Note: the PDK is modified. The flow below ran on IHP SG13G2 with a modified .lib file, in which the cells' delays, pin capacitances and power were randomly rescaled. The results are therefore not those of the original IHP SG13G2. The other PDK files (.lef, .gds, wire RC) are unchanged.

$ cat config.mk
export PLATFORM = ihp-sg13g2
export DESIGN_NAME = mips_multicycle_control
export DESIGN_NICKNAME = d
export VERILOG_FILES = /design/src/rtl/mips_multicycle_control.sv
export SDC_FILE = /design/constraint.sdc
export NUM_CORES = 1
export LEC_CHECK = 0
export BUFFER_PORTS_ARGS = -buffer_cell sg13g2_buf_2
export CAP_MARGIN = 10
export CELL_PAD_IN_SITES_DETAIL_PLACEMENT = 1
export CELL_PAD_IN_SITES_GLOBAL_PLACEMENT = 1
export CORE_AREA = 20 20 83 86
export CTS_CLUSTER_DIAMETER = 150
export DETAILED_ROUTE_END_ITERATION = 10
export DIE_AREA = 0 0 103 106
export LIB_FILES = /design/modified/sg13g2_stdcell_typ_1p20V_25C.lib
export PLACE_DENSITY = 0.77
export REMOVE_ABC_BUFFERS = 1
export SLEW_MARGIN = 10
export SYNTH_ARGS = -nofsm -noshare
export SYNTH_HDL_FRONTEND = slang
export SYNTH_SLANG_ARGS = --single-unit
export TNS_END_PERCENT = 50
$ cat constraint.sdc
create_clock -name clk_i -period 1.7 [get_ports clk_i]
set_input_delay 0.255 -clock clk_i [delete_from_list [all_inputs] [get_ports clk_i]]
set_output_delay 0.255 -clock clk_i [all_outputs]
set_load 0.02 [all_outputs]
$ cat src/rtl/mips_multicycle_control.sv
// mips_multicycle_control: multicycle MIPS control FSM driving ALU function, datapath muxes and memory handshake.
module mips_multicycle_control (
  input  logic       clk_i,
  input  logic       rst_ni,
  input  logic [5:0] opcode_i,
  input  logic [5:0] funct_i,
  input  logic       flag_z_i,
  input  logic       mem_ready_i,
  output logic [4:0] alu_fn_o,
  output logic [1:0] alu_src_a_o,
  output logic [1:0] alu_src_b_o,
  output logic       pc_write_o,
  output logic [1:0] pc_src_o,
  output logic       ir_write_o,
  output logic       mem_read_o,
  output logic       mem_write_o,
  output logic       reg_write_o,
  output logic       reg_dst_o,
  output logic       mem_to_reg_o,
  output logic       iord_o,
  output logic       halt_o
);
  typedef enum logic [3:0] {
    INIT, FETCH, DECODE, MEMADR, MEMRD, MEMWB, MEMWR,
    RTYPE_EX, RTYPE_WB, ADDI_EX, ADDI_WB, BRANCH, JUMP, ERROR
  } state_e;
  localparam logic [5:0] OP_R = 6'h00, OP_J = 6'h02, OP_BEQ = 6'h04, OP_BNE = 6'h05,
                         OP_ADDI = 6'h08, OP_LW = 6'h23, OP_SW = 6'h2B;
  localparam logic [4:0] FN_ADD = 5'b00001, FN_SUB = 5'b10001;
  state_e state_q, state_d;
  logic [4:0] r_fn;
  logic       r_ok, r_shift;
  always_comb begin
    r_fn = 5'b00000;
    r_ok = 1'b1;
    case (funct_i)
      6'h20: r_fn = 5'b00001;
      6'h22: r_fn = 5'b10001;
      6'h24: r_fn = 5'b00000;
      6'h25: r_fn = 5'b00100;
      6'h26: r_fn = 5'b01000;
      6'h27: r_fn = 5'b01100;
      6'h2A: r_fn = 5'b10011;
      6'h2B: r_fn = 5'b10111;
      6'h00: r_fn = 5'b00010;
      6'h02: r_fn = 5'b01010;
      6'h03: r_fn = 5'b01110;
      default: r_ok = 1'b0;
    endcase
  end
  assign r_shift = (funct_i == 6'h00) || (funct_i == 6'h02) || (funct_i == 6'h03);
  always_ff @(posedge clk_i or negedge rst_ni)
    if (!rst_ni) state_q <= INIT;
    else         state_q <= state_d;
  always_comb begin
    state_d = state_q;
    case (state_q)
      INIT:     state_d = FETCH;
      FETCH:    state_d = mem_ready_i ? DECODE : FETCH;
      DECODE:
        case (opcode_i)
          OP_LW, OP_SW:    state_d = MEMADR;
          OP_R:            state_d = r_ok ? RTYPE_EX : ERROR;
          OP_ADDI:         state_d = ADDI_EX;
          OP_BEQ, OP_BNE:  state_d = BRANCH;
          OP_J:            state_d = JUMP;
          default:         state_d = ERROR;
        endcase
      MEMADR:   state_d = (opcode_i == OP_SW) ? MEMWR : MEMRD;
      MEMRD:    state_d = mem_ready_i ? MEMWB : MEMRD;
      MEMWR:    state_d = mem_ready_i ? FETCH : MEMWR;
      RTYPE_EX: state_d = RTYPE_WB;
      ADDI_EX:  state_d = ADDI_WB;
      MEMWB, RTYPE_WB, ADDI_WB, BRANCH, JUMP: state_d = FETCH;
      default:  state_d = ERROR;
    endcase
  end
  always_comb begin
    alu_fn_o = 5'b0; alu_src_a_o = 2'b00; alu_src_b_o = 2'b00;
    pc_write_o = 1'b0; pc_src_o = 2'b00; ir_write_o = 1'b0;
    mem_read_o = 1'b0; mem_write_o = 1'b0; reg_write_o = 1'b0;
    reg_dst_o = 1'b0; mem_to_reg_o = 1'b0; iord_o = 1'b0; halt_o = 1'b0;
    case (state_q)
      FETCH: begin
        alu_fn_o = FN_ADD; alu_src_b_o = 2'b01; mem_read_o = 1'b1;
        ir_write_o = mem_ready_i; pc_write_o = mem_ready_i;
      end
      DECODE:  begin alu_fn_o = FN_ADD; alu_src_b_o = 2'b11; end
      MEMADR, ADDI_EX: begin alu_fn_o = FN_ADD; alu_src_a_o = 2'b01; alu_src_b_o = 2'b10; end
      MEMRD:   begin iord_o = 1'b1; mem_read_o = 1'b1; end
      MEMWB:   begin reg_write_o = 1'b1; mem_to_reg_o = 1'b1; end
      MEMWR:   begin iord_o = 1'b1; mem_write_o = 1'b1; end
      RTYPE_EX: begin alu_fn_o = r_fn; alu_src_a_o = r_shift ? 2'b10 : 2'b01; end
      RTYPE_WB: begin reg_write_o = 1'b1; reg_dst_o = 1'b1; end
      ADDI_WB: reg_write_o = 1'b1;
      BRANCH: begin
        alu_fn_o = FN_SUB; alu_src_a_o = 2'b01; pc_src_o = 2'b01;
        pc_write_o = (opcode_i == OP_BNE) ? ~flag_z_i : flag_z_i;
      end
      JUMP:    begin pc_write_o = 1'b1; pc_src_o = 2'b10; end
      ERROR:   halt_o = 1'b1;
      default: ;
    endcase
  end
endmodule
$ cat ihp-sg13g2_excerpts/config.mk
# Excerpt of ihp-sg13g2/config.mk
# The design's config.mk overrides what is set with ?=.
export DONT_USE_CELLS += \
sg13g2_lgcp_1 \
sg13g2_sighold \
sg13g2_slgcp_1 \
sg13g2_dfrbp_2
export CORE_MARGIN ?= 17.5
export PLACE_DENSITY ?= 0.65
export MIN_ROUTING_LAYER    ?= Metal2
export MAX_ROUTING_LAYER    ?= Metal5
$ cat ihp-sg13g2_excerpts/tech.lef
# Excerpt of ihp-sg13g2/lef/sg13g2_tech.lef
LAYER Metal2
  TYPE ROUTING ;
  DIRECTION VERTICAL ;
  PITCH 0.48 ;
  WIDTH 0.20 ;
END Metal2
LAYER Metal3
  TYPE ROUTING ;
  DIRECTION HORIZONTAL ;
  PITCH 0.42 ;
  WIDTH 0.20 ;
END Metal3
LAYER Metal4
  TYPE ROUTING ;
  DIRECTION VERTICAL ;
  PITCH 0.48 ;
  WIDTH 0.20 ;
END Metal4
LAYER Metal5
  TYPE ROUTING ;
  DIRECTION HORIZONTAL ;
  PITCH 0.42 ;
  WIDTH 0.20 ;
END Metal5
# Excerpt of ihp-sg13g2/lef/sg13g2_stdcell.lef
SITE CoreSite
  CLASS CORE ;
  SIZE 0.48 BY 3.78 ;
END CoreSite
$ cat ihp-sg13g2_excerpts/setRC.tcl
# Excerpt of ihp-sg13g2/setRC.tcl
# kohm/um and pF/um, for estimates until the routed wires are extracted.
set_layer_rc -layer Metal2 -resistance 2.53519E-03 -capacitance 1.69121E-04
set_layer_rc -layer Metal3 -resistance 1.54329E-03 -capacitance 1.82832E-04
set_layer_rc -layer Metal4 -resistance 6.31424E-04 -capacitance 1.66454E-04
set_layer_rc -layer Metal5 -resistance 6.84051E-04 -capacitance 8.57431E-05
set_wire_rc -signal -resistance 2.07259E-03 -capacitance 1.73072E-04
set_wire_rc -clock -resistance 2.48603E-03 -capacitance 1.44812E-04
$ cat ihp-sg13g2_excerpts/modified/cells.lib
/* modified .lib (not the original values) */
/* Excerpt of the modified library that the flow read. It holds, for a selection of cell families,
   the type with the most instances after synthesis of the first run. Some cells of the worst setup
   path after layout of the first run are included. Delay tables are given for some arcs of that
   path, cut to the rows and columns near its slews and loads. The other tables are samples, cut to
   their first index points. Other cells, attributes and tables are omitted. */
/* /design/modified/sg13g2_stdcell_typ_1p20V_25C.lib (modified) */
library (sg13g2_stdcell_typ_1p20V_25C) {
  delay_model : table_lookup;
  capacitive_load_unit (1,pf);
  leakage_power_unit : "1pW";
  time_unit : "1ns";
  voltage_unit : "1V";
  input_threshold_pct_fall : 50;
  input_threshold_pct_rise : 50;
  nom_voltage : 1.2;
  output_threshold_pct_fall : 50;
  output_threshold_pct_rise : 50;
  slew_lower_threshold_pct_fall : 20;
  slew_lower_threshold_pct_rise : 20;
  slew_upper_threshold_pct_fall : 80;
  slew_upper_threshold_pct_rise : 80;
  power_lut_template (POWER_7x7ds1) {
    variable_1 : input_transition_time;
    variable_2 : total_output_net_capacitance;
  }
  lu_table_template (TIMING_DELAY_7x7ds1) {
    variable_1 : input_net_transition;
    variable_2 : total_output_net_capacitance;
  }
  power_lut_template (passive_POWER_7x1ds1) {
    variable_1 : input_transition_time;
  }
  cell (sg13g2_a21oi_1) {
    area : 9.072;
    cell_leakage_power : 185.453;
    pin (Y) {
      direction : "output";
      function : "!((A1*A2)+B1)";
      timing () {
        related_pin : "A1";
        timing_sense : negative_unate;
        timing_type : combinational;
        cell_rise (TIMING_DELAY_7x7ds1) {
          index_1 ("0.0186, 0.0966, 0.174");
          index_2 ("0.001, 0.0234, 0.039");
          values ( \
            "0.0600451, 0.22874, 0.343982", \
            "0.0929892, 0.270287, 0.386072", \
            "0.111023, 0.305219, 0.422477" \
          );
        }
      }
      internal_power () {
        related_pin : "B1";
        rise_power (POWER_7x7ds1) {
          index_1 ("0.0186, 0.0966");
          index_2 ("0.001, 0.0234, 0.039");
          values ( \
            "0.00326307, 0.00391413, 0.00385407", \
            "0.00317658, 0.00355201, 0.0036219" \
          );
        }
      }
    }
    pin (A1) {
      direction : "input";
      capacitance : 0.00265225;
    }
    pin (A2) {
      direction : "input";
      capacitance : 0.00268355;
    }
    pin (B1) {
      direction : "input";
      capacitance : 0.0025329;
    }
  }
  cell (sg13g2_and3_1) {
    area : 12.7008;
    cell_leakage_power : 149.595;
    pin (X) {
      direction : "output";
      function : "(A*B*C)";
    }
    pin (A) {
      direction : "input";
      capacitance : 0.00210465;
    }
    pin (B) {
      direction : "input";
      capacitance : 0.00208696;
    }
    pin (C) {
      direction : "input";
      capacitance : 0.00209366;
    }
  }
  cell (sg13g2_and4_1) {
    area : 14.5152;
    pin (X) {
      direction : "output";
      function : "(A*B*C*D)";
      timing () {
        related_pin : "C";
        timing_sense : positive_unate;
        timing_type : combinational;
        cell_rise (TIMING_DELAY_7x7ds1) {
          index_1 ("0.0186, 0.0966");
          index_2 ("0.001, 0.0234");
          values ( \
            "0.175023, 0.282371", \
            "0.211541, 0.319261" \
          );
        }
      }
    }
    pin (A) {
      direction : "input";
      capacitance : 0.00196691;
    }
    pin (B) {
      direction : "input";
      capacitance : 0.00207151;
    }
    pin (C) {
      direction : "input";
      capacitance : 0.00206769;
    }
    pin (D) {
      direction : "input";
      capacitance : 0.00207429;
    }
  }
  cell (sg13g2_buf_1) {
    area : 7.2576;
    cell_leakage_power : 100.388;
    pin (X) {
      direction : "output";
      function : "A";
    }
    pin (A) {
      direction : "input";
      capacitance : 0.00203705;
    }
  }
  cell (sg13g2_buf_2) {
    area : 9.072;
    pin (X) {
      direction : "output";
      function : "A";
      timing () {
        related_pin : "A";
        timing_sense : positive_unate;
        timing_type : combinational;
        cell_rise (TIMING_DELAY_7x7ds1) {
          index_1 ("0.0186, 0.0966, 0.174");
          index_2 ("0.001, 0.0468, 0.078");
          values ( \
            "0.0437333, 0.0984376, 0.132574", \
            "0.0729366, 0.128484, 0.162583", \
            "0.0918317, 0.148535, 0.182686" \
          );
        }
      }
    }
    pin (A) {
      direction : "input";
      capacitance : 0.00235733;
    }
  }
  cell (sg13g2_dfrbpq_1) {
    area : 48.9888;
    cell_leakage_power : 617.724;
    pin (Q) {
      direction : "output";
      function : "IQ";
      timing () {
        related_pin : "CLK";
        timing_sense : non_unate;
        timing_type : rising_edge;
        cell_rise (TIMING_DELAY_7x7ds1) {
          index_1 ("0.0186, 0.0966, 0.174");
          index_2 ("0.0234, 0.039");
          values ( \
            "0.201616, 0.241034", \
            "0.236329, 0.275852", \
            "0.259578, 0.299091" \
          );
        }
      }
    }
    pin (CLK) {
      direction : "input";
      capacitance : 0.00224344;
      internal_power () {
        rise_power (passive_POWER_7x1ds1) {
          index_1 ("0.0186, 0.0966");
          values ( \
            "0.0119305, 0.0115133" \
          );
        }
      }
    }
    pin (D) {
      direction : "input";
      capacitance : 0.00114989;
    }
    pin (RESET_B) {
      direction : "input";
      capacitance : 0.00412019;
    }
    ff (IQ,IQN) {
      clear : "RESET_B'";
      clocked_on : "CLK";
      next_state : "D";
    }
  }
  cell (sg13g2_inv_1) {
    area : 5.4432;
    cell_leakage_power : 68.0435;
    pin (Y) {
      direction : "output";
      function : "!(A)";
      timing () {
        related_pin : "A";
        timing_sense : negative_unate;
        timing_type : combinational;
        cell_rise (TIMING_DELAY_7x7ds1) {
          index_1 ("0.0186, 0.0966, 0.174");
          index_2 ("0.001, 0.0234, 0.039");
          values ( \
            "0.0207703, 0.0857459, 0.129418", \
            "0.0402317, 0.128653, 0.174065", \
            "0.0499539, 0.16264, 0.213349" \
          );
        }
      }
    }
    pin (A) {
      direction : "input";
      capacitance : 0.00263805;
    }
  }
  cell (sg13g2_mux2_1) {
    area : 18.144;
    cell_leakage_power : 433.557;
    pin (X) {
      direction : "output";
      function : "(!S*A0)+(S*A1)";
      timing () {
        related_pin : "A0";
        timing_sense : positive_unate;
        timing_type : combinational;
        cell_rise (TIMING_DELAY_7x7ds1) {
          index_1 ("0.0186, 0.0966");
          index_2 ("0.001, 0.0234, 0.039");
          values ( \
            "0.0738744, 0.139909, 0.181417", \
            "0.107082, 0.173428, 0.215026" \
          );
        }
      }
    }
    pin (A0) {
      direction : "input";
      capacitance : 0.00328105;
    }
    pin (A1) {
      direction : "input";
      capacitance : 0.00340384;
    }
    pin (S) {
      direction : "input";
      capacitance : 0.00595937;
    }
  }
  cell (sg13g2_nand2_2) {
    area : 10.8864;
    pin (Y) {
      direction : "output";
      function : "!(A*B)";
      timing () {
        related_pin : "B";
        timing_sense : negative_unate;
        timing_type : combinational;
        cell_fall (TIMING_DELAY_7x7ds1) {
          index_1 ("0.0186, 0.0966");
          index_2 ("0.001, 0.0468, 0.078");
          values ( \
            "0.036223, 0.14384, 0.215651", \
            "0.0619439, 0.183765, 0.25635" \
          );
        }
      }
    }
    pin (A) {
      direction : "input";
      capacitance : 0.00503246;
    }
    pin (B) {
      direction : "input";
      capacitance : 0.00514182;
    }
  }
  cell (sg13g2_nand2b_1) {
    area : 9.072;
    cell_leakage_power : 208.361;
    pin (Y) {
      direction : "output";
      function : "!(!A_N*B)";
    }
    pin (A_N) {
      direction : "input";
      capacitance : 0.00201796;
    }
    pin (B) {
      direction : "input";
      capacitance : 0.00272283;
    }
  }
  cell (sg13g2_nor2_1) {
    area : 7.2576;
    cell_leakage_power : 130.19;
    pin (Y) {
      direction : "output";
      function : "!(A+B)";
      internal_power () {
        related_pin : "B";
        rise_power (POWER_7x7ds1) {
          index_1 ("0.0186, 0.0966");
          index_2 ("0.001, 0.0234");
          values ( \
            "0.00249055, 0.00295639", \
            "0.00239755, 0.00267397" \
          );
        }
      }
    }
    pin (A) {
      direction : "input";
      capacitance : 0.00243254;
    }
    pin (B) {
      direction : "input";
      capacitance : 0.00233525;
    }
  }
  cell (sg13g2_nor2_2) {
    area : 10.8864;
    pin (Y) {
      direction : "output";
      function : "!(A+B)";
      timing () {
        related_pin : "B";
        timing_sense : negative_unate;
        timing_type : combinational;
        cell_rise (TIMING_DELAY_7x7ds1) {
          index_1 ("0.0186, 0.0966");
          index_2 ("0.001, 0.0234");
          values ( \
            "0.0378943, 0.121167", \
            "0.0629336, 0.162555" \
          );
        }
      }
    }
    pin (A) {
      direction : "input";
      capacitance : 0.00464266;
    }
    pin (B) {
      direction : "input";
      capacitance : 0.00448346;
    }
  }
  cell (sg13g2_o21ai_1) {
    area : 9.072;
    cell_leakage_power : 122.841;
    pin (Y) {
      direction : "output";
      function : "!((A1+A2)*B1)";
      timing () {
        related_pin : "A1";
        timing_sense : negative_unate;
        timing_type : combinational;
        cell_rise (TIMING_DELAY_7x7ds1) {
          index_1 ("0.0186, 0.0966, 0.174");
          index_2 ("0.001, 0.0234, 0.039");
          values ( \
            "0.0568153, 0.190083, 0.281336", \
            "0.0810461, 0.217627, 0.309121", \
            "0.0968014, 0.2412, 0.333029" \
          );
        }
      }
    }
    pin (A1) {
      direction : "input";
      capacitance : 0.00401214;
    }
    pin (A2) {
      direction : "input";
      capacitance : 0.00397531;
    }
    pin (B1) {
      direction : "input";
      capacitance : 0.00381946;
    }
  }
  cell (sg13g2_or2_1) {
    area : 9.072;
    cell_leakage_power : 144.768;
    pin (X) {
      direction : "output";
      function : "(A+B)";
      timing () {
        related_pin : "B";
        timing_sense : positive_unate;
        timing_type : combinational;
        cell_fall (TIMING_DELAY_7x7ds1) {
          index_1 ("0.0186, 0.0966");
          index_2 ("0.001, 0.0234");
          values ( \
            "0.101499, 0.177938", \
            "0.139213, 0.216673" \
          );
        }
      }
    }
    pin (A) {
      direction : "input";
      capacitance : 0.00286375;
    }
    pin (B) {
      direction : "input";
      capacitance : 0.00266466;
    }
  }
  cell (sg13g2_xnor2_1) {
    area : 14.5152;
    cell_leakage_power : 233.72;
    pin (Y) {
      direction : "output";
      function : "!(A^B)";
      timing () {
        related_pin : "A";
        timing_sense : non_unate;
        timing_type : combinational;
        cell_rise (TIMING_DELAY_7x7ds1) {
          index_1 ("0.0186, 0.0966");
          index_2 ("0.001, 0.0234");
          values ( \
            "0.0625555, 0.214377", \
            "0.0942285, 0.25137" \
          );
        }
      }
    }
    pin (A) {
      direction : "input";
      capacitance : 0.00517205;
    }
    pin (B) {
      direction : "input";
      capacitance : 0.00468125;
    }
  }
}
The following results are with the modified .lib, not the original.
# Yosys cells after proc, flatten, opt, wreduce, memory -nomap -nowiden

Cells that the tools add are included.

Mux-type cells: 24
Equal/unequal tests: 29
Reduce and logical (&&, ||, !) cells: 15
Bitwise logic cells: 1

Operators by type and width:

| kind                 | count |
|---|---|
| $eq A6 B6 Y1 const B | 10 |
| $pmux W5 S10         | 1 |
| $pmux W4 S8          | 1 |
| $eq A4 B4 Y1 const B | 6 |
| $pmux W4 S5          | 1 |
| $eq A6 B2 Y1 const B | 3 |
| $eq A4 B3 Y1 const B | 4 |
| $pmux W5 S3          | 1 |
| $eq A6 B3 Y1 const B | 2 |
| $logic_not A6 Y1     | 2 |
| $mux W1              | 11 |
| $reduce_or A11 Y1    | 1 |
| $reduce_or A2 Y1     | 5 |
| $eq A4 B2 Y1 const B | 2 |
| $pmux W2 S2          | 2 |
| $eq A6 B4 Y1 const B | 1 |
| $mux W2              | 3 |
| $pmux W2 S3          | 1 |
| $reduce_or A3 Y1     | 2 |
| $reduce_or A6 Y1     | 1 |
| $eq A4 B1 Y1 const B | 1 |
| $logic_not A4 Y1     | 1 |
| $mux W4              | 1 |
| $reduce_or A4 Y1     | 1 |
| other kinds (4)      | 5 |

Output and inout bits: 20
Input port bits: 16
Register bits: 4

# Longest topological paths before layout

Gate-level depths: netlist of the first run.

Word-level depth: 6
Depth in mapped cells: 5
Depth with buffers taken out: 4

# Worst setup path before layout of the first run

No wires, ideal clock.

Path type: input-to-output
From: input funct_i[1]
To: output alu_fn_o[1]
Data arrival time: 0.882 ns
Required time: 1.445 ns
Stages: 4
Path buffers: 0
Setup slack: 0.563 ns
Path through: inv_1 -> a21oi_1 -> a22oi_1 -> nor4_1

Word-level cells in the longest chain between the ends: 3
Elaborated cells between the ends (all ways): 12
Those cells by class: eq/ne (9); mux (2); reduce/logical (1)

Ends and longest elaborated chain:

| element                                    | RTL line | text |
|---|---|---|
| from (decl)                                | 6        | `input logic [5:0] funct_i,` |
| $eq A6 B2 Y1, or another cell as far along | 36       | `case (funct_i)` |
| $pmux W5 S10 *                             | 36       |  |
| $pmux W5 S3 *                              | 83       | `case (state_q)` |
| to (decl)                                  | 9        | `output logic [4:0] alu_fn_o,` |

Mark *: on every way between the ends. The rest lies on a longest branch, timed or not.

# Worst setup path in the final report of the first run

From: register state_q[2]
To: output alu_fn_o[3]

Word-level cells in the longest chain between the ends: 3
Elaborated cells between the ends (all ways): 8
Those cells by class: eq/ne (6); mux (1); reduce/logical (1)

Ends and longest elaborated chain:

| element                                    | RTL line | text |
|---|---|---|
| from (decl)                                | 30       | `state_e state_q, state_d;` |
| from (signal assigned)                     | 54       | `else state_q <= state_d;` |
| $eq A4 B2 Y1, or another cell as far along | 83       |  |
| $reduce_or A4 Y1 (no line)                 | -        |  |
| $pmux W5 S3 *                              | 83       |  |

Marked as above.

# Cells and area after synthesis of the first run, for the excerpt's cell types

Instances and area:

| cell                          | count | area (sq um) |
|---|---|---|
| nor2_1                        | 17    | 123.4 |
| a21oi_1                       | 9     | 81.6 |
| o21ai_1                       | 9     | 81.6 |
| nand2b_1                      | 8     | 72.6 |
| inv_1                         | 6     | 32.7 |
| or2_1                         | 5     | 45.4 |
| dfrbpq_1                      | 4     | 196.0 |
| xnor2_1                       | 4     | 58.1 |
| buf_1                         | 4     | 29.0 |
| and3_1                        | 3     | 38.1 |
| and4_1                        | 2     | 29.0 |
| buf_2                         | 2     | 18.1 |
| mux2_1                        | 1     | 18.1 |
| nand2_2                       | 1     | 10.9 |
| nor2_2                        | 1     | 10.9 |
| types not in the excerpt (17) | 43    | 489.9 |
| all cells                     | 119   | 1,335.4 |

# Worst setup path after layout of the first run, arc by arc

Extracted parasitics: loads include the wires, and delays are computed at the effective capacitance, not at the whole load.

Path type: reg-to-output
Clock arrival at the launching flip-flop: 0.1017 ns

Arc by arc:

| cell     | pins     | edge in and out | wire delay to the input (ns) | slew at the input (ns) | fanout | load capacitance (pF) | cell delay (ns) |
|---|---|---|---|---|---|---|---|
| dfrbpq_1 | CLK -> Q | rise -> rise    | 0.0000                       | 0.0204                 | 7      | 0.0318                | 0.2233 |
| buf_1    | A -> X   | rise -> rise    | 0.0006                       | 0.1223                 | 7      | 0.0270                | 0.1298 |
| nand2_2  | B -> Y   | rise -> fall    | 0.0002                       | 0.0909                 | 3      | 0.0114                | 0.0874 |
| or2_1    | B -> X   | fall -> fall    | 0.0001                       | 0.0702                 | 3      | 0.0135                | 0.1692 |
| nor2_2   | B -> Y   | fall -> rise    | 0.0002                       | 0.0685                 | 2      | 0.0058                | 0.0740 |
| and4_1   | C -> X   | rise -> rise    | 0.0000                       | 0.0605                 | 1      | 0.0035                | 0.2068 |
| buf_2    | A -> X   | rise -> rise    | 0.0000                       | 0.0523                 | 1      | 0.0240                | 0.0838 |

Data arrival time: 1.0776 ns
Required time: 1.4450 ns
Setup slack: 0.3674 ns

The following results are with the modified .lib, not the original.
==> results of run 1 <==
[layer usage]
metal / up-vias / part of all wire, % / global-route usage, % / wire length, um
Metal5: - / 0 / 0 / 0
Metal3: 14 / 43 / 8.262 / 1797
Metal1: 501 / - / - / -
Metal4: 0 / 1.3 / 0.09195 / 55
Metal2: 466 / 56 / 14.16 / 2320
[per-stage QoR]
| stage | hold slack (ns) | instances | util [%] | total power (W) |
|---|---|---|---|---|
| after floorplan | 0.3433 | 112 | - | 0.0006036 |
| after global placement | 0.4192 | 154 | 43.51 | 0.0008751 |
| after global routing | 0.3070 | 157 | 44.23 | 0.001037 |
| after detailed placement | 0.4206 | 154 | 43.51 | 0.0008944 |
| final | 0.3087 | 157 | 44.23 | 0.0009689 |
| after CTS | 0.3081 | 157 | 44.23 | 0.0009783 |
[power groups by stage]
stage	Combinational (W)	Clock (W)	Sequential (W)
final	0.000652	0.0000803	0.000236
after global routing	0.000708	0.0000864	0.000242
after CTS	0.000661	0.0000807	0.000237
after detailed placement	0.000657	0	0.000238
after global placement	0.000639	0	0.000236
after floorplan	0.000346	0	0.000258
[worst min-delay path by stage]
stage,startpoint,to,slack (ns),depth (start not counted)
2_1_floorplan,rst_ni,state_q[0]$_DFF_PN0_,0.34,0
3_3_place_gp,rst_ni,state_q[2]$_DFF_PN0_,0.42,1
3_5_place_dp,rst_ni,state_q[1]$_DFF_PN0_,0.42,1
4_1_cts,rst_ni,state_q[0]$_DFF_PN0_,0.31,1
5_1_grt,rst_ni,state_q[0]$_DFF_PN0_,0.31,1
6_report,rst_ni,state_q[0]$_DFF_PN0_,0.31,1
[final cells by class]
| cell class | instances | share of cell area, % |
|---|---|---|
| multi-input cells | 102 | 62.61 |
| repair buffers | 42 | 22.07 |
| flip-flops and latches | 4 | 11.74 |
| inverters | 6 | 1.957 |
| clock buffers | 3 | 1.630 |
[kinds of logic (layout without fill, tap and decap cells)]
| kind of cell | Yosys count | count (layout) |
|---|---|---|
| AOI/OAI and AO/OA | 26 | 26 |
| xor gates and xnor gates | 4 | 4 |
| buffers and inverters | 13 | 51 |
| DFF | 4 | 4 |
| muxes | 1 | 1 |
| and+or+nand+nor | 71 | 71 |
[worst register-to-register path, stage delays in order (launching register included)]
cell and delay [ns]:
sg13g2_dfrbpq_1 0.20, sg13g2_buf_1 0.11, sg13g2_buf_1 0.09, sg13g2_nand2b_1 0.19
sg13g2_nand2b_1 0.14, sg13g2_a21o_1 0.14, sg13g2_nand3_1 0.04
[placed cells by master (no fill, tap or decap), types with 3 or more instances in the layout]
master,count
sg13g2_xnor2_1,4
sg13g2_nand2b_1,8
sg13g2_o21ai_1,9
sg13g2_dfrbpq_1,4
sg13g2_or2_1,5
sg13g2_a21o_1,6
sg13g2_a21oi_1,9
sg13g2_and3_1,3
sg13g2_inv_1,6
sg13g2_nor4_1,4
sg13g2_nor3_1,10
sg13g2_nor2_1,17
sg13g2_buf_2,38
sg13g2_nand2_1,3
sg13g2_buf_1,7
==> impl_metrics.csv, run 1 <==
group,metric,value,unit
run_status,run_status,"finished clean",
placed_design,portBuffers,35,
floorplanning,i_o_pin_cnt,36,
clock_network,quantity_of_hold_fixing_buffers_added_after_cts,0,
synthesis,yosysTopAreaCellShare,14.67,%
synthesis,synth.area.top_cells,"sg13g2_dfrbpq_1, sg13g2_nor2_1, sg13g2_nor3_1",
clock_network,tritoncts,"done",
sta,finalHoldViolCount,0,
power,power_switching_share,40.62,%
floorplanning,tap_cells,0,
worst_setup_path,regToRegSetupSlack,0.68,ns
final_layout,max_flop_register,"state_q",
synthesis,yosysMostFrequentCell,"sg13g2_nor2_1",
synthesis,ys_seq_area_share,14.67,%
worst_setup_path,capturing_element_type_of_the_critical_path,"output pin",
sta,timing.setup.tns,0,ns
placed_design,hpwl,3519,um
route,drc,0,
floorplanning,placeableCoreArea,3774,um2
synthesis,synthesized_area_divided_by_synthesized_cell_count,11.22,um2
run,cap_viol_max_count,0,
synthesis,syn_inst,119,
final_layout,area.sequential,196.0,um2
sta,fmax,0.7504,GHz
worst_setup_path,endpoint,"alu_fn_o[3]",
synthesis,synth_area_leader_cell,"sg13g2_dfrbpq_1",
clock_network,post_cts.resized_instances,0,
synthesis,synthMuxAreaShare,1.359,%
route,drt-initial-drc-count,74,
clock_network,cts_buffer_depth,2,
sta,period_share,78.39,%
sta,timing.final.crit_period,1.333,ns
final_layout,multi_input_comb_area,1045,um2
synthesis,synth.cell_area,1335,um2
power,power.share.sequential,24.4,%
floorplanning,chipHeight,106,um
clock_network,tritoncts_num_sinks,4,
final_layout,final_nets,175,
clock_network,clkTransAtPathRegs,0.03,ns
worst_setup_path,timing.critical_path.depth,6,
sta,timing.final.ws_setup,0.3674,ns
placed_design,postPlaceCellArea,1642,um2
global_routing,grt_max_degree,9,
synthesis,share_of_the_synthesized_area_in_compound_gates_ao_oa_aoi_oai,19.83,%
power,powerDensity,580.4,nW/um2
synthesis,synth-xor-area-share,4.348,%
hold_path,min_path_type,"in2async",
route,drt-vias-per-instance,6.248,
final_layout,final_layout_size_suffix_gt1_share,28.03,%
clock_network,post-cts-setup-buffer-count,0,
floorplanning,initial_utilization,35.38,%
placed_design,gp_congestion,0.5606,
final_layout,stdcell_area,1669,um2
final_layout,diodes,0,
floorplanning,area_of_the_die,10920,um2
route,totalWireLength,4173,um
power,cellInternalPower,0.0005752,W
worst_setup_path,worst-setup-path-type,"reg2out",
worst_setup_path,cp_num_buf_inv,2,
worst_setup_path,required,1.44,ns
synthesis,synth_seq_cells,4,
power,cellLeakagePower,126.1,nW
power,power.share.clock,8.3,%
floorplanning,floorplan.rows,16,
worst_setup_path,critical_path.max_fanout,7,
power,ir_worst_vdd,2825,uV
global_routing,grt_pass1_wl,6559,um
synthesis,synth_comb_area_leader,"simple AND/OR/NAND/NOR gates",
synthesis,yosys_warnings,1,
worst_setup_path,rr_endpoint,"state_q[1]$_DFF_PN0_",
sta,timing.final.setup_violations,0,
worst_setup_path,ordered_cell_list_for_the_critical_path,"buf_1 > nand2_2 > or2_1 > nor2_2 > and4_1 > buf_2",
power,total_switching_power,0.0003935,W
worst_setup_path,slowest_stage,"sg13g2_dfrbpq_1",
global_routing,grtUsageTotal,5.404,%
global_routing,initial_antenna_violation_count,0,
clock_network,clk-insertion-delay-late,0.11,ns
sta,unrepaired_setup_endpoints_after_global_routing,"false",
final_layout,fill_cells,314,
synthesis,synth_cell_types,32,
worst_setup_path,crit_family,"simple AND/OR/NAND/NOR gates",
final_layout,largestRegisters,"state_q: 4 flops",
sta,relSlewSlack,90.42,%
floorplanning,die_width,103,um
synthesis,dominantRegCellSynth,"sg13g2_dfrbpq_1",
sta,tightestPinTransition,0.2402,ns
route,remaining_antenna_violation_count_after_routing,0,
worst_setup_path,crit_path_start,"state_q[2]$_DFF_PN0_",
worst_setup_path,rr_worst_depth,6,
final_layout,flip_flop_count_of_the_largest_register_all_copies_and_words_added,4,
final_layout,syn2layout_area_growth,25.00,%
synthesis,ys_top_cells_by_count,"sg13g2_nor2_1, sg13g2_nor3_1, sg13g2_a21oi_1, sg13g2_o21ai_1, sg13g2_nand2b_1",
route,post_drt_wl_per_cell,26.58,um
route,drtPass1Iterations,4,
global_routing,first_global_vias,1016,
clock_network,cts_inserted_buffers,3,
clock_network,root_buffer,"sg13g2_buf_2",
sta,clock-skew-final,0.006465,ns
worst_setup_path,arrival,1.08,ns
worst_setup_path,crit_path_start_kind,"flip-flop",
route,num_vias,981,
power,power.combinational.fraction,67.3,%
placed_design,dpl_worst_slack,0.4221,ns
global_routing,grt_overflow,0,
sta,drv_fanout,0,
clock_network,cts-htree-levels,1,
worst_setup_path,worst_path_largest_cell_delay,0.22,ns
synthesis,synthesized_area_fraction_occupied_by_and_or_nand_nor_cells,52.72,%
worst_setup_path,worst_r2r_startpoint,"state_q[3]$_DFF_PN0_",
sta,drv_slew,0,
Power figures use the tool's default switching activity.
==> run 2: changes to the inputs <==
--- a/config.mk
+++ b/config.mk
@@ -9,12 +9,12 @@
 export CAP_MARGIN = 10
 export CELL_PAD_IN_SITES_DETAIL_PLACEMENT = 1
 export CELL_PAD_IN_SITES_GLOBAL_PLACEMENT = 1
-export CORE_AREA = 20 20 83 86
+export CORE_MARGIN = 20
+export CORE_UTILIZATION = 32
 export CTS_CLUSTER_DIAMETER = 150
 export DETAILED_ROUTE_END_ITERATION = 10
-export DIE_AREA = 0 0 103 106
 export LIB_FILES = /design/modified/sg13g2_stdcell_typ_1p20V_25C.lib
-export PLACE_DENSITY = 0.77
+export PLACE_DENSITY = 0.76
 export REMOVE_ABC_BUFFERS = 1
 export SLEW_MARGIN = 10
 export SYNTH_ARGS = -nofsm -noshare
==> constraint.sdc (replaced) <==
create_clock -name clk_i -period 1.1 [get_ports clk_i]
set_input_delay 0.165 -clock clk_i [delete_from_list [all_inputs] [get_ports clk_i]]
set_output_delay 0.165 -clock clk_i [all_outputs]
set_load 0.02 [all_outputs]
The following results are with the modified .lib, not the original.
==> impl_metrics.csv, run 2 (synthesis results as in run 1) <==
group,metric,value,unit
final_layout,layout.cells.most_common,"sg13g2_buf_2",
worst_setup_path,rr_worst_depth,6,
power,ir_worst_vdd,3434,uV
global_routing,first_global_vias,1043,
run,cap_viol_max_count,0,
worst_setup_path,ordered_cell_list_for_the_critical_path,"nand2b_2 > or2_1 > nor4_1 > buf_2",
global_routing,grt_pass1_wl,6516,um
worst_setup_path,regToRegSetupSlack,0.16,ns
sta,drv_fanout,0,
worst_setup_path,capturing_element_type_of_the_critical_path,"output pin",
worst_setup_path,required,0.94,ns
route,detailroute.wirelength.metal3,1701,um
worst_setup_path,cp_num_buf_inv,1,
sta,timing.setup.tns,0,ns
worst_setup_path,rr_endpoint,"state_q[2]$_DFF_PN0_",
route,drc,0,
worst_setup_path,slowest_stage,"sg13g2_nor4_1",
final_layout,utilization,46.36,%
sta,finalHoldViolCount,0,
sta,fmax,0.9172,GHz
sta,timing.final.ws_setup,0.009739,ns
hold_path,min_path_type,"in2async",
route,route.metal4.wl,84,um
sta,tightestPinTransition,0.2357,ns
clock_network,root_buffer,"sg13g2_buf_2",
route,drtPass1Iterations,4,
global_routing,grt_overflow,0,
floorplanning,tap_cells,0,
sta,timing.final.crit_period,1.090,ns
sta,clock-skew-final,0.002915,ns
route,num_vias,1011,
worst_setup_path,critical_path.max_fanout,3,
global_routing,grtUsageTotal,5.374,%
sta,relSlewSlack,90.60,%
floorplanning,floorplan.rows,16,
global_routing,grt_max_degree,9,
route,totalWireLength,4284,um
sta,timing.final.setup_violations,0,
final_layout,max_flop_register,"state_q",
floorplanning,area_of_the_die,10940,um2
power,power.total,0.001640,W
placed_design,number_of_instances_in_the_placed_design,164,
clock_network,cts-htree-levels,1,
clock_network,cts_buffer_depth,2,
route,drt-vias-per-instance,5.947,
route,routedLengthmetal2,2498,um
final_layout,largestRegisters,"state_q: 4 flops",
worst_setup_path,worst_path_largest_cell_delay,0.22,ns
final_layout,final_nets,188,
placed_design,portBuffers,35,
power,cellLeakagePower,126.5,nW
route,drt-initial-drc-count,58,
worst_setup_path,worst_r2r_startpoint,"state_q[0]$_DFF_PN0_",
sta,drv_slew,0,
clock_network,tritoncts,"done",
clock_network,quantity_of_hold_fixing_buffers_added_after_cts,0,
floorplanning,placeableCoreArea,3890,um2
placed_design,dpl_worst_slack,0.007781,ns
route,remaining_antenna_violation_count_after_routing,0,
final_layout,finalNonFillerCells,170,
worst_setup_path,worst-setup-path-type,"reg2out",
final_layout,final_layout_size_suffix_gt1_share,34.71,%
floorplanning,i_o_pin_cnt,36,
worst_setup_path,crit_family,"simple AND/OR/NAND/NOR gates",
final_layout,flip_flop_count_of_the_largest_register_all_copies_and_words_added,4,
clock_network,clk-insertion-delay-late,0.10,ns
final_layout,syn2layout_area_growth,35.05,%
global_routing,initial_antenna_violation_count,0,
placed_design,hpwl,3587,um
power,powerDensity,909.1,nW/um2
worst_setup_path,arrival,0.93,ns
floorplanning,chipHeight,104.6,um
floorplanning,die_width,104.6,um
run_status,run_status,"finished clean",
worst_setup_path,crit_path_start_kind,"flip-flop",
clock_network,tritoncts_num_sinks,4,
final_layout,fill_cells,317,
final_layout,layout.cells.most_common_list,"sg13g2_buf_2, sg13g2_nor2_1, sg13g2_buf_1",
route,post_drt_wl_per_cell,25.20,um
clock_network,clkTransAtPathRegs,0.02,ns
floorplanning,initial_utilization,34.33,%
clock_network,cts_inserted_buffers,3,
sta,period_share,99.11,%
placed_design,gp_congestion,0.5638,
final_layout,diodes,0,
sta,unrepaired_setup_endpoints_after_global_routing,"true",
run 2: cell count changes in the layout (fill, tap and decap cells not counted), sizes merged:
cell / before / now
buf: 45 / 58
run 2: metal layers:
layer,up-vias,part of all wire [%],GRT usage [%]
Metal1,527,-,-
Metal3,15,40,7.435
Metal4,0,2.0,0
Metal2,469,58,15.14
Metal5,-,0,0
run 2: worst max path at each step:
| stage | start | to | slack, ns | cells after the start |
|---|---|---|---|---|
| 3_5_place_dp | opcode_i[1] | pc_write_o | 0.008 | 6 |
| 5_1_grt | state_q[3]$_DFF_PN0_ | alu_fn_o[3] | -0.06 | 5 |
| 4_1_cts | state_q[0]$_DFF_PN0_ | pc_write_o | -0.01 | 6 |
| 2_1_floorplan | state_q[2]$_DFF_PN0_ | pc_write_o | -0.02 | 3 |
| 3_3_place_gp | opcode_i[1] | pc_write_o | 0.04 | 6 |
| 6_report | state_q[3]$_DFF_PN0_ | alu_fn_o[1] | 0.01 | 4 |
run 2: stage by stage:
stage | instance area (um2) | hold slack [ns]
after floorplan | 1274 | 0.2533
after global placement | 1716 | 0.3290
after detailed placement | 1716 | 0.3434
after CTS | 1751 | 0.2350
after global routing | 1804 | 0.2328
final | 1804 | 0.2301
run 2: layout make-up:
cell class	instances	area [um2]	share of cell area (%)
multi-input combinational	102	1060	58.75
timing repair buffer	55	482.6	26.76
sequential	4	201.4	11.17
inverter	6	32.66	1.811
clock buffer	3	27.22	1.509
run 2: where the power goes:
part / internal (W) / switching [W]
Sequential: 0.000311 / 0.0000498
Combinational: 0.000610 / 0.000549
Clock: 0.0000846 / 0.0000349
Total: 0.00101 / 0.000634
run 2: what timing repair did:
| item | CTS | global route |
|---|---|---|
| gates cloned | 0 | 0 |
| resized for setup | 4 | 10 |
| pin swaps | 2 | 2 |
| endpoints found under the setup margin | 6 | 7 |
| endpoints found under the hold margin | 0 | 0 |
| setup buffers | 0 | 3 |
==> run 3: changes to the inputs <==
==> constraint.sdc (replaced) <==
create_clock -name clk_i -period 1.1 [get_ports clk_i]
set_input_delay 0.165 -clock clk_i [delete_from_list [all_inputs] [get_ports clk_i]]
set_output_delay 0.165 -clock clk_i [all_outputs]
set_load 0.005 [all_outputs]
The following results are with the modified .lib, not the original.
==> impl_metrics.csv, run 3 (synthesis results as in run 1) <==
group,metric,value,unit
final_layout,final_nets,189,
power,cellLeakagePower,123.6,nW
sta,relSlewSlack,91.63,%
floorplanning,area_of_the_die,10940,um2
sta,fmax,0.9350,GHz
clock_network,quantity_of_hold_fixing_buffers_added_after_cts,0,
global_routing,grtUsageTotal,5.461,%
final_layout,utilization,46.78,%
run,cap_viol_max_count,0,
route,post_drt_wl_per_cell,25.62,um
worst_setup_path,slowest_stage,"sg13g2_and4_1",
final_layout,final_layout_size_suffix_gt1_share,35.67,%
final_layout,layout.cells.most_common,"sg13g2_buf_2",
sta,period_share,97.23,%
worst_setup_path,worst_r2r_startpoint,"state_q[3]$_DFF_PN0_",
worst_setup_path,capturing_element_type_of_the_critical_path,"output pin",
placed_design,gp_congestion,0.5657,
worst_setup_path,crit_path_start_kind,"flip-flop",
power,ir_worst_vdd,4745,uV
sta,timing.final.setup_violations,0,
sta,drv_slew,0,
final_layout,flip_flop_count_of_the_largest_register_all_copies_and_words_added,4,
sta,unrepaired_setup_endpoints_after_global_routing,"true",
floorplanning,die_width,104.6,um
sta,drv_fanout,0,
run_status,run_status,"finished clean",
sta,timing.final.crit_period,1.070,ns
worst_setup_path,arrival,0.90,ns
route,drc,0,
worst_setup_path,required,0.94,ns
global_routing,first_global_vias,1033,
final_layout,layout.cells.most_common_list,"sg13g2_buf_2, sg13g2_buf_1, sg13g2_nor2_1",
floorplanning,i_o_pin_cnt,36,
final_layout,max_flop_register,"state_q",
floorplanning,initial_utilization,34.33,%
worst_setup_path,rr_worst_depth,7,
power,powerDensity,851.8,nW/um2
worst_setup_path,worst_path_largest_cell_delay,0.18,ns
sta,tightestPinTransition,0.2099,ns
global_routing,grt_overflow,0,
floorplanning,placeableCoreArea,3890,um2
route,remaining_antenna_violation_count_after_routing,0,
floorplanning,chipHeight,104.6,um
route,totalWireLength,4381,um
sta,finalHoldViolCount,0,
clock_network,clkTransAtPathRegs,0.03,ns
clock_network,cts-htree-levels,1,
worst_setup_path,regToRegSetupSlack,0.14,ns
placed_design,portBuffers,35,
route,drtPass1Iterations,4,
hold_path,min_path_type,"in2async",
final_layout,syn2layout_area_growth,36.28,%
clock_network,clk-insertion-delay-late,0.11,ns
floorplanning,floorplan.rows,16,
global_routing,grt_pass1_wl,6624,um
floorplanning,tap_cells,0,
final_layout,diodes,0,
route,drt-initial-drc-count,70,
sta,timing.setup.tns,0,ns
sta,clock-skew-final,0.001702,ns
clock_network,cts_buffer_depth,2,
global_routing,initial_antenna_violation_count,0,
clock_network,tritoncts,"done",
worst_setup_path,ordered_cell_list_for_the_critical_path,"nand2b_2 > or2_1 > nor2_2 > and4_1 > buf_2",
clock_network,cts_inserted_buffers,3,
placed_design,hpwl,3544,um
clock_network,tritoncts_num_sinks,4,
worst_setup_path,worst-setup-path-type,"reg2out",
final_layout,largestRegisters,"state_q: 4 flops",
final_layout,fill_cells,319,
worst_setup_path,critical_path.max_fanout,3,
worst_setup_path,rr_endpoint,"state_q[1]$_DFF_PN0_",
clock_network,root_buffer,"sg13g2_buf_2",
route,num_vias,1021,
route,drt-vias-per-instance,5.971,
global_routing,grt_max_degree,9,
-- run 3: worst max path at each step --
stage | start | end | slack [ns] | cells after the start
after global routing | state_q[3]$_DFF_PN0_ | alu_fn_o[3] | -0.03 | 5
after global placement | opcode_i[3] | pc_write_o | 0.04 | 6
final | state_q[3]$_DFF_PN0_ | alu_fn_o[3] | 0.03 | 5
after CTS | state_q[0]$_DFF_PN0_ | alu_fn_o[3] | 0.007 | 5
after detailed placement | opcode_i[3] | pc_write_o | 0.02 | 6
after floorplan | state_q[3]$_DFF_PN0_ | alu_fn_o[3] | 0.12 | 4
-- run 3: area by class of cell --
cell class	count	area (um2)	area share [%]
repair buffers	56	480.8	26.42
inverters	6	32.66	1.795
flip-flops and latches	4	201.4	11.07
clock buffers	3	27.22	1.496
multi-input cells	102	1078	59.22
-- run 3: power by group --
group / total (W) / internal [W] / switching [W]
clock network: 0.000126 / 0.0000848 / 0.0000415
registers: 0.000357 / 0.000311 / 0.0000459
logic: 0.00107 / 0.000611 / 0.000455
-- run 3: worst max-delay path: cells and delay by family (launching register included) --
family,cells,cell delay (ns)
buffers and inverters,1,0.07
and+or+nand+nor,4,0.57
DFF,1,0.16
-- run 3: per-stage QoR --
step | total power, W | instance area (um2) | instances | worst slack [ns] | hold WS [ns]
after global routing | 0.001648 | 1820 | 171 | -0.02920 | 0.2293
after CTS | 0.001459 | 1756 | 168 | 0.007385 | 0.2286
after floorplan | 0.0008179 | 1274 | 112 | 0.1213 | 0.2533
after global placement | 0.001273 | 1715 | 164 | 0.04403 | 0.3301
final | 0.001550 | 1820 | 171 | 0.03043 | 0.2283
after detailed placement | 0.001302 | 1715 | 164 | 0.01625 | 0.3388
-- run 3: what timing repair did --
item	CTS	global route
setup buffers	1	3
pin swaps	1	4
resized for setup	4	13
gates cloned	0	0
setup endpoints to repair	3	7
-- run 3: layer usage --
layer   GRT usage, %  routed length [um]  vias up  share of wire, %
Metal1             -                   -      527                 -
Metal2         15.36                2611      478                60
Metal3         7.535                1718       16                39
Metal4       0.04545                  52        0               1.2
Metal5             0                   0        -                 0
